[src/rtl/click_classifier_if.sv]
// click_classifier_if: groups the press input and the classification outputs.
//   press        : debounced press pulse, one clk wide (master -> slave)
//   single_click : one-cycle single-click event        (slave -> master)
//   double_click : one-cycle double-click event        (slave -> master)
//   mode         : current wrap-around mode index      (slave -> master)
//   busy         : classifier is not idle              (slave -> master)
interface click_classifier_if #(
   parameter int MODE_W = 2
);
   logic              press;
   logic              single_click;
   logic              double_click;
   logic [MODE_W-1:0] mode;
   logic              busy;

   modport master (output press, input single_click, double_click, mode, busy);
   modport slave  (input press, output single_click, double_click, mode, busy);
endinterface

[src/rtl/click_classifier.sv]
// click_classifier: classifies debounced presses as single or double clicks
// using a WINDOW-cycle window after the first press, and keeps a mode index
// that single clicks advance (wrapping) and double clicks clear.
//   clk  : system clock
//   rst  : asynchronous reset, active low
//   bus  : slave side of click_classifier_if (press in; events, mode, busy out)
module click_classifier #(
   parameter int WINDOW    = 5000000,
   parameter int NUM_MODES = 4,
   parameter int MODE_W    = 2
) (
   input  logic               clk,
   input  logic               rst,
   click_classifier_if.slave  bus
);
   localparam int              CNT_W     = $clog2(WINDOW);
   localparam logic [CNT_W-1:0]  WIN_LAST  = CNT_W'(WINDOW - 1);
   localparam logic [MODE_W-1:0] MODE_LAST = MODE_W'(NUM_MODES - 1);

   typedef enum logic [1:0] {IDLE, WAIT, SINGLE, DOUBLE} state_t;

   state_t            r_state;
   state_t            w_next;
   logic [CNT_W-1:0]  r_cnt;
   logic [MODE_W-1:0] r_mode;
   logic              w_timeout;

   assign w_timeout = (r_cnt == WIN_LAST);

   // state register
   always_ff @(posedge clk or negedge rst) begin
      if (!rst) r_state <= IDLE;
      else      r_state <= w_next;
   end

   // next-state logic; a press in WAIT wins over a same-cycle timeout
   always_comb begin
      w_next = r_state;
      case (r_state)
         IDLE:    if (bus.press) w_next = WAIT;
         WAIT: begin
            if (bus.press)      w_next = DOUBLE;
            else if (w_timeout) w_next = SINGLE;
         end
         SINGLE:  w_next = IDLE;
         DOUBLE:  w_next = IDLE;
         default: w_next = IDLE;
      endcase
   end

   // window counter: cleared on the first press, only meaningful in WAIT
   always_ff @(posedge clk or negedge rst) begin
      if (!rst) begin
         r_cnt <= '0;
      end else if (r_state == IDLE && bus.press) begin
         r_cnt <= '0;
      end else if (r_state == WAIT && !bus.press && !w_timeout) begin
         r_cnt <= r_cnt + 1'b1;
      end
   end

   // mode changes on the edge entering SINGLE/DOUBLE so it lines up with the pulse
   always_ff @(posedge clk or negedge rst) begin
      if (!rst) begin
         r_mode <= '0;
      end else if (r_state == WAIT && w_next == DOUBLE) begin
         r_mode <= '0;
      end else if (r_state == WAIT && w_next == SINGLE) begin
         r_mode <= (r_mode == MODE_LAST) ? '0 : r_mode + 1'b1;
      end
   end

   // Moore outputs
   always_comb begin
      bus.single_click = (r_state == SINGLE);
      bus.double_click = (r_state == DOUBLE);
      bus.busy         = (r_state != IDLE);
      bus.mode         = r_mode;
   end
endmodule

[src/flat_wrapper.sv]
// flat-port wrapper written by rule: the top's interface ports become plain ports
module click_classifier_flat 
#(
   parameter int WINDOW    = 5000000,
   parameter int NUM_MODES = 4,
   parameter int MODE_W    = 2
)
  (clk, rst, bus_press, bus_single_click, bus_double_click, bus_mode, bus_busy);
  click_classifier_if #(.MODE_W(MODE_W)) bus_i ();
  input  logic clk;
  input  logic rst;
  input wire logic [$bits(bus_i.press)-1:0] bus_press;
  output wire logic [$bits(bus_i.single_click)-1:0] bus_single_click;
  output wire logic [$bits(bus_i.double_click)-1:0] bus_double_click;
  output wire logic [$bits(bus_i.mode)-1:0] bus_mode;
  output wire logic [$bits(bus_i.busy)-1:0] bus_busy;
  assign bus_i.press = bus_press;
  assign bus_single_click = bus_i.single_click;
  assign bus_double_click = bus_i.double_click;
  assign bus_mode = bus_i.mode;
  assign bus_busy = bus_i.busy;
  click_classifier #(.WINDOW(WINDOW), .NUM_MODES(NUM_MODES), .MODE_W(MODE_W)) u_core (.clk(clk), .rst(rst), .bus(bus_i));
endmodule
[config.mk]
export PLATFORM = asap7
export DESIGN_NAME = click_classifier_flat
export DESIGN_NICKNAME = d
export VERILOG_FILES = /design/src/rtl/click_classifier_if.sv /design/src/rtl/click_classifier.sv /design/src/flat_wrapper.sv
export SDC_FILE = /design/constraint.sdc
export NUM_CORES = 1
export LEC_CHECK = 0
export BUFFER_PORTS_ARGS = -buffer_cell BUFx4_ASAP7_75t_R
export CAP_MARGIN = 20
export CELL_PAD_IN_SITES_DETAIL_PLACEMENT = 0
export CELL_PAD_IN_SITES_GLOBAL_PLACEMENT = 2
export CORE_UTILIZATION = 30
export CORNER = TC
export CTS_CLUSTER_DIAMETER = 40
export DETAILED_ROUTE_END_ITERATION = 10
export PLACE_DENSITY_LB_ADDON = 0.12
export SETUP_SLACK_MARGIN = 50.0
export SLEW_MARGIN = 15
export SYNTH_ARGS = -nofsm -noshare
export SYNTH_HDL_FRONTEND = slang
export SYNTH_SLANG_ARGS = --single-unit
export TNS_END_PERCENT = 30
[constraint.sdc]
# times in ps, capacitances in fF
create_clock -name clk -period 390 [get_ports clk]
set_input_delay 39 -clock clk [delete_from_list [all_inputs] [get_ports clk]]
set_output_delay 39 -clock clk [all_outputs]
set_load 10 [all_outputs]
[asap7_excerpts/config.mk]
# From asap7/config.mk (excerpt)
# The design's config.mk overrides what is set with ?=.
export DONT_USE_CELLS          = *x1p*_ASAP7* *xp*_ASAP7*
export DONT_USE_CELLS          += SDF* ICG*
export MIN_ROUTING_LAYER       ?= M2
export MIN_CLK_ROUTING_LAYER   ?= M4
export MAX_ROUTING_LAYER       ?= M7
[asap7_excerpts/tech.lef]
# From asap7/lef/asap7_tech_1x_201209.lef (excerpt)
LAYER M2
  TYPE ROUTING ;
  DIRECTION HORIZONTAL ;
  WIDTH 0.018 ;
  PITCH 0.045 0.036 ;
END M2
LAYER M3
  TYPE ROUTING ;
  DIRECTION VERTICAL ;
  PITCH 0.036 ;
  WIDTH 0.018 ;
END M3
LAYER M4
  TYPE ROUTING ;
  DIRECTION HORIZONTAL ;
  PITCH 0.048 ;
  WIDTH 0.024 ;
END M4
LAYER M5
  TYPE ROUTING ;
  DIRECTION VERTICAL ;
  PITCH 0.048 ;
  WIDTH 0.024 ;
END M5
LAYER M6
  TYPE ROUTING ;
  DIRECTION HORIZONTAL ;
  PITCH 0.064 ;
  WIDTH 0.032 ;
END M6
LAYER M7
  TYPE ROUTING ;
  DIRECTION VERTICAL ;
  PITCH 0.064 ;
  WIDTH 0.032 ;
  TYPE ROUTING ;
  DIRECTION VERTICAL ;
END M7
# From asap7/lef/asap7sc7p5t_28_R_1x_220121a.lef (excerpt)
SITE asap7sc7p5t
  CLASS CORE ;
  SIZE 0.054 BY 0.270 ;
END asap7sc7p5t
[asap7_excerpts/setRC.tcl]
# From asap7/setRC.tcl (excerpt)
# kohm/um and fF/um, for estimates until the routed wires are extracted.
set_layer_rc -layer M2 -resistance 4.62311E-02 -capacitance 1.84542E-01
set_layer_rc -layer M3 -resistance 3.63251E-02 -capacitance 1.53955E-01
set_layer_rc -layer M4 -resistance 2.03083E-02 -capacitance 1.89434E-01
set_layer_rc -layer M5 -resistance 1.93005E-02 -capacitance 1.71593E-01
set_layer_rc -layer M6 -resistance 1.18619E-02 -capacitance 1.76146E-01
set_layer_rc -layer M7 -resistance 1.25311E-02 -capacitance 1.47030E-01
set_wire_rc -signal -resistance 3.23151E-02 -capacitance 1.73323E-01
set_wire_rc -clock -resistance 5.13971E-02 -capacitance 1.44549E-01
[asap7_excerpts/cells.lib]
/* Parts of the Liberty data used for synthesis and timing (excerpt, values as in the source). It
   holds, for a selection of cell families, the type with the most instances after synthesis of the
   first run. It also covers part of the worst setup path after layout of the first run. Delay
   tables are given for some arcs of that path, cut to the rows and columns near its slews and
   loads. Of an arc's conditions, only those that set its delay on the path are kept. The other
   tables are samples, cut to their first index points. Units and nominal conditions, the same in
   each file, are given once. Other cells, attributes and tables are omitted. */
/* asap7/lib/NLDM/asap7sc7p5t_AO_RVT_TT_nldm_211120.lib.gz */
library (asap7sc7p5t_AO_RVT_TT_nldm_211120) {
  delay_model : table_lookup;
  capacitive_load_unit (1,ff);
  leakage_power_unit : "1pW";
  time_unit : "1ps";
  voltage_unit : "1V";
  input_threshold_pct_fall : 50;
  input_threshold_pct_rise : 50;
  nom_temperature : 25;
  nom_voltage : 0.7;
  output_threshold_pct_fall : 50;
  output_threshold_pct_rise : 50;
  slew_lower_threshold_pct_fall : 10;
  slew_lower_threshold_pct_rise : 10;
  slew_upper_threshold_pct_fall : 90;
  slew_upper_threshold_pct_rise : 90;
  operating_conditions (PVT_0P7V_25C) {
    process : 1;
    temperature : 25;
    voltage : 0.7;
  }
  cell (AO21x1_ASAP7_75t_R) {
    area : 0.08748;
    leakage_power () {
      value : 121.333;
    }
    pin (Y) {
      direction : output;
      function : "(A1 * A2) + (B)";
    }
    pin (A1) {
      direction : input;
      capacitance : 0.556025;
      rise_capacitance : 0.556025;
      fall_capacitance : 0.547479;
    }
    pin (A2) {
      direction : input;
      capacitance : 0.57002;
      rise_capacitance : 0.57002;
      fall_capacitance : 0.56961;
    }
    pin (B) {
      direction : input;
      capacitance : 0.570737;
      rise_capacitance : 0.56451;
      fall_capacitance : 0.570737;
    }
  }
}
/* asap7/lib/NLDM/asap7sc7p5t_INVBUF_RVT_TT_nldm_220122.lib.gz */
library (asap7sc7p5t_INVBUF_RVT_TT_nldm_211120) {
  cell (INVx1_ASAP7_75t_R) {
    area : 0.04374;
    leakage_power () {
      value : 51.1588;
    }
    pin (Y) {
      direction : output;
      function : "!A";
    }
    pin (A) {
      direction : input;
      capacitance : 0.619928;
      rise_capacitance : 0.619928;
      fall_capacitance : 0.619647;
    }
  }
}
/* asap7/lib/NLDM/asap7sc7p5t_OA_RVT_TT_nldm_211120.lib.gz */
library (asap7sc7p5t_OA_RVT_TT_nldm_211120) {
  lu_table_template (delay_template_7x7_x1) {
    variable_1 : input_net_transition;
    variable_2 : total_output_net_capacitance;
  }
  cell (OAI21x1_ASAP7_75t_R) {
    area : 0.11664;
    pin (Y) {
      direction : output;
      function : "(!A1 * !A2) + (!B)";
      timing () {
        related_pin : "B";
        timing_sense : negative_unate;
        timing_type : combinational;
        when : "(!A1 * A2)";
        cell_rise (delay_template_7x7_x1) {
          index_1 ("20, 40");
          index_2 ("0.72, 1.44");
          values ( \
            "10.0604, 12.2765", \
            "13.3827, 16.5399" \
          );
        }
      }
    }
    pin (A1) {
      direction : input;
      capacitance : 1.1124;
      rise_capacitance : 1.1124;
      fall_capacitance : 1.09705;
    }
    pin (A2) {
      direction : input;
      capacitance : 0.952497;
      rise_capacitance : 0.952497;
      fall_capacitance : 0.952422;
    }
    pin (B) {
      direction : input;
      capacitance : 1.25069;
      rise_capacitance : 1.24855;
      fall_capacitance : 1.25069;
    }
  }
}
/* asap7/lib/NLDM/asap7sc7p5t_SEQ_RVT_TT_nldm_220123.lib */
library (asap7sc7p5t_SEQ_RVT_TT_nldm_220123) {
  lu_table_template (delay_template_7x7) {
    variable_1 : input_net_transition;
    variable_2 : total_output_net_capacitance;
  }
  power_lut_template (passive_power_template_7x1) {
    variable_1 : input_transition_time;
  }
  cell (DFFASRHQNx1_ASAP7_75t_R) {
    area : 0.37908;
    leakage_power () {
      value : 288.555;
    }
    pin (QN) {
      direction : output;
      function : "IQN";
      timing () {
        related_pin : "CLK";
        timing_sense : non_unate;
        timing_type : rising_edge;
        cell_fall (delay_template_7x7) {
          index_1 ("40, 80");
          index_2 ("2.88, 5.76, 11.52");
          values ( \
            "77.9739, 91.4094, 113.046", \
            "86.1947, 99.6339, 121.274" \
          );
        }
      }
    }
    pin (CLK) {
      direction : input;
      capacitance : 0.462899;
      rise_capacitance : 0.462899;
      fall_capacitance : 0.461096;
      internal_power () {
        when : "(!D * !RESETN * !SETN * !QN)";
        rise_power (passive_power_template_7x1) {
          index_1 ("5, 10, 20");
          values ( \
            "0.267014, 0.264108, 0.259228" \
          );
        }
      }
    }
    pin (D) {
      direction : input;
      capacitance : 0.561679;
      rise_capacitance : 0.561679;
      fall_capacitance : 0.558755;
    }
    pin (RESETN) {
      direction : input;
      capacitance : 0.73979;
      rise_capacitance : 0.73979;
      fall_capacitance : 0.737324;
    }
    pin (SETN) {
      direction : input;
      capacitance : 1.07945;
      rise_capacitance : 1.07724;
      fall_capacitance : 1.07945;
    }
    ff (IQN,IQNN) {
      clear : "!SETN";
      clocked_on : "CLK";
      next_state : "!D";
      preset : "!RESETN";
    }
  }
}
/* asap7/lib/NLDM/asap7sc7p5t_SIMPLE_RVT_TT_nldm_211120.lib.gz */
library (asap7sc7p5t_SIMPLE_RVT_TT_nldm_211120) {
  lu_table_template (delay_template_7x7_x1) {
    variable_1 : input_net_transition;
    variable_2 : total_output_net_capacitance;
  }
  cell (AND3x1_ASAP7_75t_R) {
    area : 0.08748;
    leakage_power () {
      value : 100.76;
    }
    pin (Y) {
      direction : output;
      function : "(A * B * C)";
    }
    pin (A) {
      direction : input;
      capacitance : 0.589755;
      rise_capacitance : 0.589102;
      fall_capacitance : 0.589755;
    }
    pin (B) {
      direction : input;
      capacitance : 0.553015;
      rise_capacitance : 0.553015;
      fall_capacitance : 0.541101;
    }
    pin (C) {
      direction : input;
      capacitance : 0.55229;
      rise_capacitance : 0.55229;
      fall_capacitance : 0.539277;
    }
  }
  cell (OR3x1_ASAP7_75t_R) {
    area : 0.08748;
    leakage_power () {
      value : 98.7865;
    }
    pin (Y) {
      direction : output;
      function : "(A) + (B) + (C)";
      timing () {
        related_pin : "B";
        timing_sense : positive_unate;
        timing_type : combinational;
        cell_fall (delay_template_7x7_x1) {
          index_1 ("20, 40");
          index_2 ("2.88, 5.76, 11.52");
          values ( \
            "40.4876, 50.7821, 69.9154", \
            "45.0603, 55.3883, 74.5117" \
          );
        }
      }
    }
    pin (A) {
      direction : input;
      capacitance : 0.591509;
      rise_capacitance : 0.591509;
      fall_capacitance : 0.589412;
    }
    pin (B) {
      direction : input;
      capacitance : 0.553062;
      rise_capacitance : 0.541743;
      fall_capacitance : 0.553062;
    }
    pin (C) {
      direction : input;
      capacitance : 0.553348;
      rise_capacitance : 0.540973;
      fall_capacitance : 0.553348;
    }
  }
  cell (OR5x1_ASAP7_75t_R) {
    area : 0.11664;
    pin (Y) {
      direction : output;
      function : "(A) + (B) + (C) + (D) + (E)";
      timing () {
        related_pin : "E";
        timing_sense : positive_unate;
        timing_type : combinational;
        cell_fall (delay_template_7x7_x1) {
          index_1 ("20, 40, 80");
          index_2 ("0.72, 1.44");
          values ( \
            "48.4148, 52.9409", \
            "51.6454, 56.1852", \
            "56.4926, 61.1164" \
          );
        }
      }
    }
    pin (A) {
      direction : input;
      capacitance : 0.516661;
      rise_capacitance : 0.516661;
      fall_capacitance : 0.515297;
    }
    pin (B) {
      direction : input;
      capacitance : 0.469667;
      rise_capacitance : 0.458156;
      fall_capacitance : 0.469667;
    }
    pin (C) {
      direction : input;
      capacitance : 0.468006;
      rise_capacitance : 0.456165;
      fall_capacitance : 0.468006;
    }
    pin (D) {
      direction : input;
      capacitance : 0.468636;
      rise_capacitance : 0.457041;
      fall_capacitance : 0.468636;
    }
    pin (E) {
      direction : input;
      capacitance : 0.505944;
      rise_capacitance : 0.493509;
      fall_capacitance : 0.505944;
    }
  }
}
Use of the excerpt's cells after synthesis of the first run
- cells by type (library cell ; count ; area of all instances (um2)):
    DFFASRHQNx1 ; 27 ; 10.235
    INVx1 ; 21 ; 0.919
    AO21x1 ; 14 ; 1.225
    AND3x1 ; 13 ; 1.137
    OR3x1 ; 13 ; 1.137
    OR5x1 ; 7 ; 0.816
    OAI21x1 ; 2 ; 0.233
    other types (21) ; 69 ; 7.669
    all cells ; 166 ; 23.372

Worst setup path after layout of the first run, arc by arc
Extracted parasitics: loads include the wires, and delays are computed at the effective capacitance, not at the whole load.
- kind: register -> register
- clock arrival at the launching flip-flop: 52.4 ps
- arcs (library cell ; timing arc ; edge in and out ; wire delay to the input (ps) ; input slew (ps) ; load (fF) ; arc delay (ps) ; arrival at the output (ps)):
    DFFASRHQNx1 ; CLK->QN ; rise->fall ; 0.0 ; 47.5 ; 3.04 ; 80.2 ; 132.6
    OR4x1 ; B->Y ; fall->fall ; 0.2 ; 39.6 ; 3.09 ; 53.4 ; 186.1
    OR5x1 ; B->Y ; fall->fall ; 0.5 ; 31.3 ; 3.79 ; 61.3 ; 248.0
    OR3x1 ; B->Y ; fall->fall ; 0.2 ; 39.1 ; 4.50 ; 50.2 ; 298.4
    OR5x1 ; E->Y ; fall->fall ; 0.9 ; 39.4 ; 1.30 ; 55.2 ; 354.5
    OAI21x1 ; B->Y ; fall->rise ; 0.1 ; 20.5 ; 0.88 ; 10.6 ; 365.2
- arrival time: 365.3 ps
- data required time: 425.4 ps
- setup slack: 60.0 ps

==> flow_metrics.tcl, run 1 <==
set metrics [dict create \
    status "finished, final reports clean" \
    worstMarginPinSlew_ps 115 \
    timing.final.crit_share_pct 84.6 \
    worstPathRequired_ps 425 \
    criticalPathCategory "register to register" \
    cts_tree "done" \
    area_growth_pct 18.3 \
    finalSetupTns_ps 0 \
    powerDensity_mw_per_mm2 6140 \
    endpoint_kind "register" \
    setup_viol 0 \
    rows 32 \
    async_flop_share_pct 100 \
    cts.path.max_buffers 2 \
    cts_resized 0 \
    worstHoldPathType "input port to async pin" \
    clk_pin_slew_worst_paths_ps 48 \
    ff2ff_path_depth 5 \
    crit_path_start_kind "register" \
    finClkSkew_ps 6.10 \
    synthAdderAreaFrac_pct 0 \
    layout-drive-gt1-share_pct 19.6 \
    most-common-layout-cells "DFFASRHQNx1 (27), TIEHIx1 (27), INVx1 (21)" \
    synth_cell_type_count 28 \
    io_pins 8 \
    yosysSeqAreaShare_pct 43.8 \
    setup.worst_path.start "u_core.r_cnt[1]$_DFFE_PN0P_" \
    yosysWarnings 1 \
    slowest_stage "DFFASRHQNx1" \
    die_area_um2 117 \
    viasPerCell 6.40 \
    synth-compound-area-share_pct 18.1 \
    ys_ff_latch 27 \
    path_max_fanout 5 \
    ir_worst_vdd_mv 1.52 \
    grt_max_degree 28 \
    grt_use_total_pct 5.37 \
    hpwl_um 352 \
    slew_viol_final 0 \
    drcViolationCount 0 \
    overflow 0 \
    hold_viol_final 0 \
    r2r_start "u_core.r_cnt[1]$_DFFE_PN0P_" \
    synth_comb_area_leader "simple AND/OR/NAND/NOR gates" \
    cp_cell_sequence "OR4x1, OR5x1, OR3x1, OR5x1, OAI21x1" \
    grt_pass1_wl_um 780 \
    avgRoutedWirePerCell_um 1.87 \
    final_antenna_net_count 0 \
    synth_area_um2 23.4 \
    min_period_ps 330 \
    wl_um 502 \
    drtIter0Drc 52 \
    diodes 0 \
    io_buffers 7 \
    maxCapViolations 0 \
    coreArea_um2 75.6 \
    p_leak_uw 0.0184 \
    numCtsBuffers 3 \
    crit_top_cell "OR5x1" \
    fmax_ghz 3.03 \
    die_w_um 10.8 \
    globalplace.congestion 0.511 \
    h-tree-depth 1 \
    vias 1714 \
    synth_cells 166 \
    syn_avg_cell_area_um2 0.141 \
    die_h_um 10.8 \
    slowest_delay_ps 80 \
    rsz0062_at_grt "false" \
    clock_latency_ps 53 \
    nets 208 \
    whs_ps 2.45 \
    cts_sinks 27 \
    cp.arrival_ps 365 \
    fillers 377 \
    cts_root_buf "BUFx2" \
    dr.pass1.iters 4 \
    ys.flop_type "DFFASRHQNx1" \
    synth_xor_area_share_pct 1.37 \
    initial_core_util_pct 30.9 \
    grt_pass1_vias 1607 \
    synthSimpleGateAreaFrac_pct 30.1 \
    slew_headroom_pct 63.9 \
]
==> cells by family after synthesis <==
family | count (synthesis)
and+or+nand+nor | 72
buffers and inverters | 27
DFF | 27
other | 1
xor gates and xnor gates | 2
AOI/OAI and AO/OA | 37
==> path summary, 6_finish.rpt <==
| path | slack, ps | to |
|---|---|---|
| setup / recovery | 60 | u_core.bus.mode[1]$_DFFE_PN0P_ |
| hold / removal | 2 | u_core.r_state[1]$_DFF_PN0_ |
| setup reg to reg | 60 | u_core.bus.mode[1]$_DFFE_PN0P_ |
| hold reg to reg | 67 | u_core.r_cnt[14]$_DFFE_PN0P_ |
| max in group asynchronous | 360 | u_core.r_cnt[19]$_DFFE_PN0P_ |
| min in group clk | 5 | u_core.bus.mode[0]$_DFFE_PN0P_ |
==> state kept, by name, indices dropped and copies added, names as in the netlist <==
name	cells
u_core.r_cnt	23
u_core.bus.mode	2
u_core.r_state	2
==> cells in the mapped netlist (2+ instances only) <==
master | n | area share (%)
AND2x2 | 5 | 1.9
AND3x1 | 13 | 4.9
AO21x1 | 14 | 5.2
AOI211x1 | 3 | 2.2
AOI21x1 | 4 | 2.0
BUFx2 | 4 | 1.2
BUFx6f | 2 | 1.2
DFFASRHQNx1 | 27 | 44
INVx1 | 21 | 3.9
NAND2x1 | 4 | 1.5
NAND3x1 | 3 | 2.1
NOR2x1 | 10 | 3.7
NOR3x1 | 2 | 1.4
OA211x2 | 4 | 2.0
OA21x2 | 6 | 2.6
OAI21x1 | 2 | 1.0
OR2x2 | 3 | 1.1
OR3x1 | 13 | 4.9
OR4x1 | 10 | 4.4
OR5x1 | 7 | 3.5
XOR2x2 | 2 | 1.4
==> metal layers <==
| metal | GRT usage [%] | wire length (um) | up-vias | share of wire (%) |
|---|---|---|---|---|
| M5 | 0.957 | 6 | 0 | 1.2 |
| M7 | 0 | 0 | - | 0 |
| M2 | 13.3 | 218 | 999 | 43 |
| M3 | 10.5 | 247 | 62 | 49 |
| M6 | 0 | 0 | 0 | 0 |
| M4 | 1.35 | 29 | 8 | 5.8 |
| M1 | - | - | 645 | - |
==> report_power, final <==
| part | switching, uW | total [uW] | leakage, uW | internal (uW) |
|---|---|---|---|---|
| Sequential | 9.01 | 69.4 | 0.00396 | 60.4 |
| Clock | 25.5 | 44.3 | 0.000512 | 18.8 |
| Combinational | 35.2 | 56.2 | 0.0139 | 21.0 |
==> repair_timing <==
item                       CTS  global route
hold endpoints to repair    27             0
setup endpoints to repair    1             4
pin swaps                    0             3
cloned                       0             1
setup buffers                0             4
hold buffers                 1             0
==> through the flow <==
step | util, % | worst slack, ps | instance area (um2) | total power, uW | cells
after floorplan | - | 77.0 | 24.5 | 117 | 192
after global placement | 35.2 | 51.8 | 26.6 | 123 | 258
after detailed placement | 35.2 | 48.6 | 26.6 | 124 | 258
after CTS | 35.8 | 46.0 | 27.1 | 168 | 263
after global routing | 36.6 | 53.2 | 27.7 | 177 | 268
final | 36.6 | 60.0 | 27.7 | 170 | 268
==> area by class of cell <==
class	instances	area, um2	share of cell area [%]
Clock buffer	4	0.423	1.53
Inverter	21	0.919	3.32
Multi-Input combinational cell	112	11.8	42.7
Sequential cell	27	10.2	37.0
Tap cell	64	1.87	6.75
Tie cell	27	1.18	4.27
Timing Repair Buffer	13	1.22	4.43
==> worst max-delay path, delay by kind of cell (launching register included) <==
kind             cells  cell delay [ps]
flip-flops           1               80
AO/OA/AOI/OAI        1               11
AND/OR/NAND/NOR      4              220
(Power assumes the default switching activity.)
==> run 2, diff against run 1 <==
Settings changed: ABC_AREA set to 1.
Clock period 390 ps to 280 ps, I/O delays scaled along.
==> flow_metrics.tcl, run 2 <==
set metrics [dict create \
    stdcell_count 435 \
    ys.flop_type "DFFASRHQNx1" \
    worstPathRequired_ps 320 \
    io_pins 8 \
    cp_cell_sequence "NAND3x1, NOR2x2, NAND2x2, OAI21x1, OAI21x1, BUFx6f, NAND2x1, OAI21x1" \
    diodes 0 \
    numCtsBuffers 3 \
    area_growth_pct 24.9 \
    worstMarginPinSlew_ps 131 \
    synth_commonest_cells "NAND2x1 (69), NOR2x1 (47), INVx1 (33)" \
    slew_headroom_pct 59.2 \
    vias 2338 \
    grt_pass1_vias 2315 \
    globalplace.congestion 0.516 \
    criticalPathCategory "register to register" \
    slew_viol_final 0 \
    worstHoldPathType "input port to register" \
    crit_top_cell "OAI21x1" \
    cts_tree "done" \
    rsz0062_at_grt "true" \
    synth_cells 280 \
    finalInstanceArea_um2 43.5 \
    final_common_cell "NAND2x1" \
    maxCapViolations 0 \
    cts_sinks 27 \
    grt_max_degree 28 \
    clk_pin_slew_worst_paths_ps 32 \
    most-common-layout-cells "NAND2x1 (66), BUFx3 (48), NOR2x1 (43)" \
    yosys.area.top_type "DFFASRHQNx1" \
    async_flop_share_pct 100 \
    fmax_ghz 3.65 \
    grt_pass1_wl_mm 1.14 \
    yosysSeqAreaShare_pct 29.4 \
    die_area_um2 163 \
    powerDensity_mw_per_mm2 12500 \
    h-tree-depth 1 \
    drtIter0Drc 16 \
    crit_path_start_kind "register" \
    final_antenna_net_count 0 \
    power_uw 545 \
    cts_root_buf "BUFx4" \
    grt_use_total_pct 5.55 \
    yosysWarnings 1 \
    setup_viol 0 \
    viasPerCell 5.37 \
    synth_area_um2 34.8 \
    slowest_stage "DFFASRHQNx1" \
    path_max_fanout 14 \
    cpLargestDelayFamily "simple AND/OR/NAND/NOR gates" \
    die_h_um 12.8 \
    wl_um 701 \
    ir_worst_vdd_mv 3.54 \
    min_period_ps 274 \
    largest_register_ffs 23 \
    synth_cell_type_count 24 \
    hpwl_um 557 \
    p_leak_uw 0.0367 \
    avgRoutedWirePerCell_um 1.61 \
    whs_ps 3.34 \
    layout-drive-gt1-share_pct 29.7 \
    place_area_um2 41.4 \
    worst-path-buf-inv 1 \
    cp.arrival_ps 314 \
    coreArea_um2 113 \
    rows 39 \
    initial_core_util_pct 30.9 \
    drcViolationCount 0 \
    syn_avg_cell_area_um2 0.124 \
    cts.path.max_buffers 2 \
    endpoint_kind "register" \
    place_inst 419 \
    nets 361 \
    status "finished, final reports clean" \
    ys_ff_latch 27 \
    regMostFlops "u_core.r_cnt" \
    die_w_um 12.8 \
    clock_latency_ps 57 \
    netlist.area_leader.share_pct 29.4 \
    yosysMostFrequentCell "NAND2x1" \
    io_buffers 7 \
    synth_area_leaders "DFFASRHQNx1 (29%), NAND2x1 (17%), NOR2x1 (12%)" \
    slowest_delay_ps 82 \
    finClkSkew_ps 3.82 \
    hold_viol_final 0 \
    overflow 0 \
    timing.final.crit_share_pct 97.8 \
    final_util_pct 38.6 \
    dr.pass1.iters 2 \
]
## run 2: cell count changes after synthesis, moves of 11 or more
cell / change
INVx1: +12
OR3x1: -13
AO21x1: -12
AND3x1: -11
NOR2x1: +37
NAND2x1: +65
OAI21x1: +20
## run 2: area by class of cell
cell class	count	area (um2)
inverter	33	1.46
tap	78	2.27
timing repair buffer	62	5.89
fill	621	69.1
sequential	27	10.2
multi-input combinational	204	21.9
tie	27	1.18
clock buffer	4	0.510
## run 2: final timing paths
| check | start | end | slack, ps | cells after the start |
|---|---|---|---|---|
| worst max-delay path | u_core.r_cnt[7]$_DFFE_PN0P_ | u_core.r_cnt[16]$_DFFE_PN0P_ | 6 | 8 |
| worst min-delay path | bus_press | u_core.r_state[0]$_DFF_PN0_ | 3 | 2 |
| worst max register to register | u_core.r_cnt[7]$_DFFE_PN0P_ | u_core.r_cnt[16]$_DFFE_PN0P_ | 6 | 8 |
| worst min register to register | u_core.r_cnt[13]$_DFFE_PN0P_ | u_core.r_cnt[13]$_DFFE_PN0P_ | 76 | 2 |
| max in group asynchronous | rst | u_core.r_state[0]$_DFF_PN0_ | 225 | 3 |
| min in group asynchronous | rst | u_core.r_cnt[18]$_DFFE_PN0P_ | 25 | 3 |
## run 2: power breakdown
part           total, uW  internal, uW  switching, uW  leakage (uW)
Combinational        323           130            193        0.0320
Sequential           149           123           26.2       0.00403
Clock               73.3          34.6           38.7      0.000665
## run 2: kinds of logic after synthesis
group / Yosys count / synth area share, %
buf+inv: 48 / 8.67
compound gates: 39 / 13.0
simple gates: 155 / 44.2
other cells: 1 / 0.126
flops: 27 / 29.4
xor+xnor: 10 / 4.61
## run 2: repair_timing
action,in CTS,in global routing
setup buffers,9,1
endpoints found under the hold margin,27,0
hold buffers,2,0
pin swaps,6,6
resized for setup,5,8
endpoints found under the setup margin,28,30
## run 2: metrics by stage
stage | setup TNS, ps | setup slack, ps
2_1_floorplan | -95.2 | -12.7
3_3_place_gp | -64.4 | -8.34
3_5_place_dp | -75.7 | -9.87
4_1_cts | 0 | 6.22
5_1_grt | -59.0 | -7.34
6_report | 0 | 6.16
## run 2: per-layer routing
| metal | routed length (um) | GRT usage [%] |
|---|---|---|
| M2 | 321 | 13.4 |
| M4 | 19 | 1.04 |
| M7 | 0 | 0 |
| M5 | 9 | 1.05 |
| M3 | 351 | 11.5 |
| M6 | 0 | 0 |
==> run 3, diff against run 2 <==
Settings changed: CORE_MARGIN set to 2.5.
Clock period 280 ps to 290 ps, I/O delays scaled along.
==> flow_metrics.tcl, run 3 (same netlist as run 2, synthesis figures left out) <==
set metrics [dict create \
    status "finished, final reports clean" \
    cp.arrival_ps 321 \
    vias 2431 \
    p_leak_uw 0.0387 \
    die_h_um 15.8 \
    drtIter0Drc 27 \
    diodes 0 \
    final_common_cell "NAND2x1" \
    path_max_fanout 5 \
    drcViolationCount 0 \
    io_buffers 7 \
    setup_viol 0 \
    grt_pass1_vias 2376 \
    nets 370 \
    initial_core_util_pct 30.9 \
    regToRegEndpoint "u_core.r_cnt[21]$_DFFE_PN0P_" \
    powerDensity_mw_per_mm2 12500 \
    min_period_ps 279 \
    grt_use_total_pct 3.91 \
    ff2ff_path_depth 9 \
    die_w_um 15.8 \
    crit_path_start_kind "register" \
    r2r_start "u_core.r_cnt[18]$_DFFE_PN0P_" \
    slowest_delay_ps 71 \
    worstHoldPathType "input port to register" \
    regMostFlops "u_core.r_cnt" \
    wl_um 769 \
    worst-path-buf-inv 2 \
    timing.final.crit_share_pct 96.4 \
    grt_max_degree 28 \
    grt_pass1_wl_mm 1.22 \
    die_area_um2 249 \
    cpLargestDelayFamily "simple AND/OR/NAND/NOR gates" \
    layout-drive-gt1-share_pct 32.5 \
    whs_ps 4.23 \
    cts.path.max_buffers 2 \
    rows 39 \
    fillers 625 \
    clk_pin_slew_worst_paths_ps 37 \
    most-common-layout-cells "NAND2x1 (63), BUFx3 (52), NOR2x1 (43)" \
    hp-start "bus_press" \
    ir_worst_vdd_mv 3.59 \
    io_pins 8 \
    setup.worst_path.start "u_core.r_cnt[18]$_DFFE_PN0P_" \
    worstMarginPinSlew_ps 134 \
    place_area_um2 40.4 \
    area_growth_pct 28.7 \
    fmax_ghz 3.58 \
    hold_path_depth 2 \
    stdcell_count 444 \
    slew_viol_final 0 \
    finClkSkew_ps 6.26 \
    viasPerCell 5.48 \
    numCtsBuffers 3 \
    endpoint_kind "register" \
    worstPathRequired_ps 332 \
    cts_root_buf "BUFx4" \
    rsz0062_at_grt "true" \
    slowest_stage "DFFASRHQNx1" \
    hold_end "u_core.r_state[0]$_DFF_PN0_" \
    slew_headroom_pct 58.2 \
    clock_latency_ps 60 \
    dr.pass1.iters 3 \
    h-tree-depth 1 \
    place_inst 408 \
    cts_tree "done" \
    cp_cell_sequence "NOR2x1, INVx1, NOR2x1, NAND2x1, OAI21x1, OAI21x1, BUFx10, NAND2x2, NAND2x2" \
    hold_viol_final 0 \
    largest_register_ffs 23 \
    coreArea_um2 113 \
    hpwl_um 561 \
    criticalPathCategory "register to register" \
    overflow 0 \
    cts_sinks 27 \
    maxCapViolations 0 \
    globalplace.congestion 0.529 \
    final_antenna_net_count 0 \
    finalInstanceArea_um2 44.8 \
    avgRoutedWirePerCell_um 1.73 \
    reg2reg_slack_ps 11 \
]
## run 3: cell count changes in the layout (fill, tap and decap cells not counted)
cell | before | now
BUFx3 | 48 | 52
NAND2x2 | 11 | 14
NAND3x2 | 0 | 1
BUFx10 | 1 | 2
BUFx6f | 7 | 8
BUFx4 | 7 | 10
NAND2x1 | 66 | 63
NAND3x1 | 12 | 11
## run 3: power breakdown
part / switching [uW] / internal, uW
Clock: 38.6 / 33.4
Combinational: 199 / 146
Sequential: 24.2 / 118
Total: 262 / 298
## run 3: what timing repair did
item | in CTS | in global routing
setup buffers | 20 | 8
gates cloned | 2 | 0
setup endpoints to repair | 26 | 29
endpoints found under the hold margin | 27 | 0
hold buffers | 2 | 0
pin swaps | 18 | 12
resized for setup | 10 | 7
## run 3: worst register-to-register path: cells and delay by family (launching register included)
family                 cells  stage delay [ps]
AND/OR/NAND/NOR            5               85
AO/OA/AOI/OAI              2               54
flip-flops                 1               71
buffers and inverters      2               51
## run 3: stage by stage
step | TNS [ps] | total power [uW] | setup slack, ps | utilization (%)
floorplan | -9.58 | 388 | -2.72 | -
global placement | -31.3 | 444 | -5.10 | 35.9
detailed placement | -50.5 | 444 | -6.41 | 35.9
CTS | 0 | 552 | 8.55 | 38.7
global route | -12.2 | 585 | -3.25 | 39.8
finish | 0 | 560 | 10.6 | 39.8
## run 3: routing by layer
| metal | wire, um | global-route usage, % |
|---|---|---|
| M2 | 333 | 8.83 |
| M5 | 10 | 0.820 |
| M3 | 390 | 8.15 |
| M7 | 0 | 0 |
| M6 | 0 | 0 |
| M4 | 33 | 1.04 |
## run 3: worst max-delay path by stage
stage	to	slack, ps	depth (start not counted)
after floorplan	u_core.r_cnt[2]$_DFFE_PN0P_	-3	9
after global placement	u_core.r_cnt[3]$_DFFE_PN0P_	-5	9
after detailed placement	u_core.r_cnt[13]$_DFFE_PN0P_	-6	9
after CTS	u_core.r_cnt[15]$_DFFE_PN0P_	9	9
after global routing	u_core.r_cnt[15]$_DFFE_PN0P_	-3	9
final	u_core.r_cnt[21]$_DFFE_PN0P_	11	9
## run 3: layout make-up
type	instances	area, um2	share of cell area, %
clock buffers	4	0.510	1.14
flip-flops and latches	27	10.2	22.9
inverters	33	1.46	3.26
well taps	78	2.27	5.08
multi-input cells	204	22.2	49.6
repair buffers	71	6.90	15.4
tie cells	27	1.18	2.64
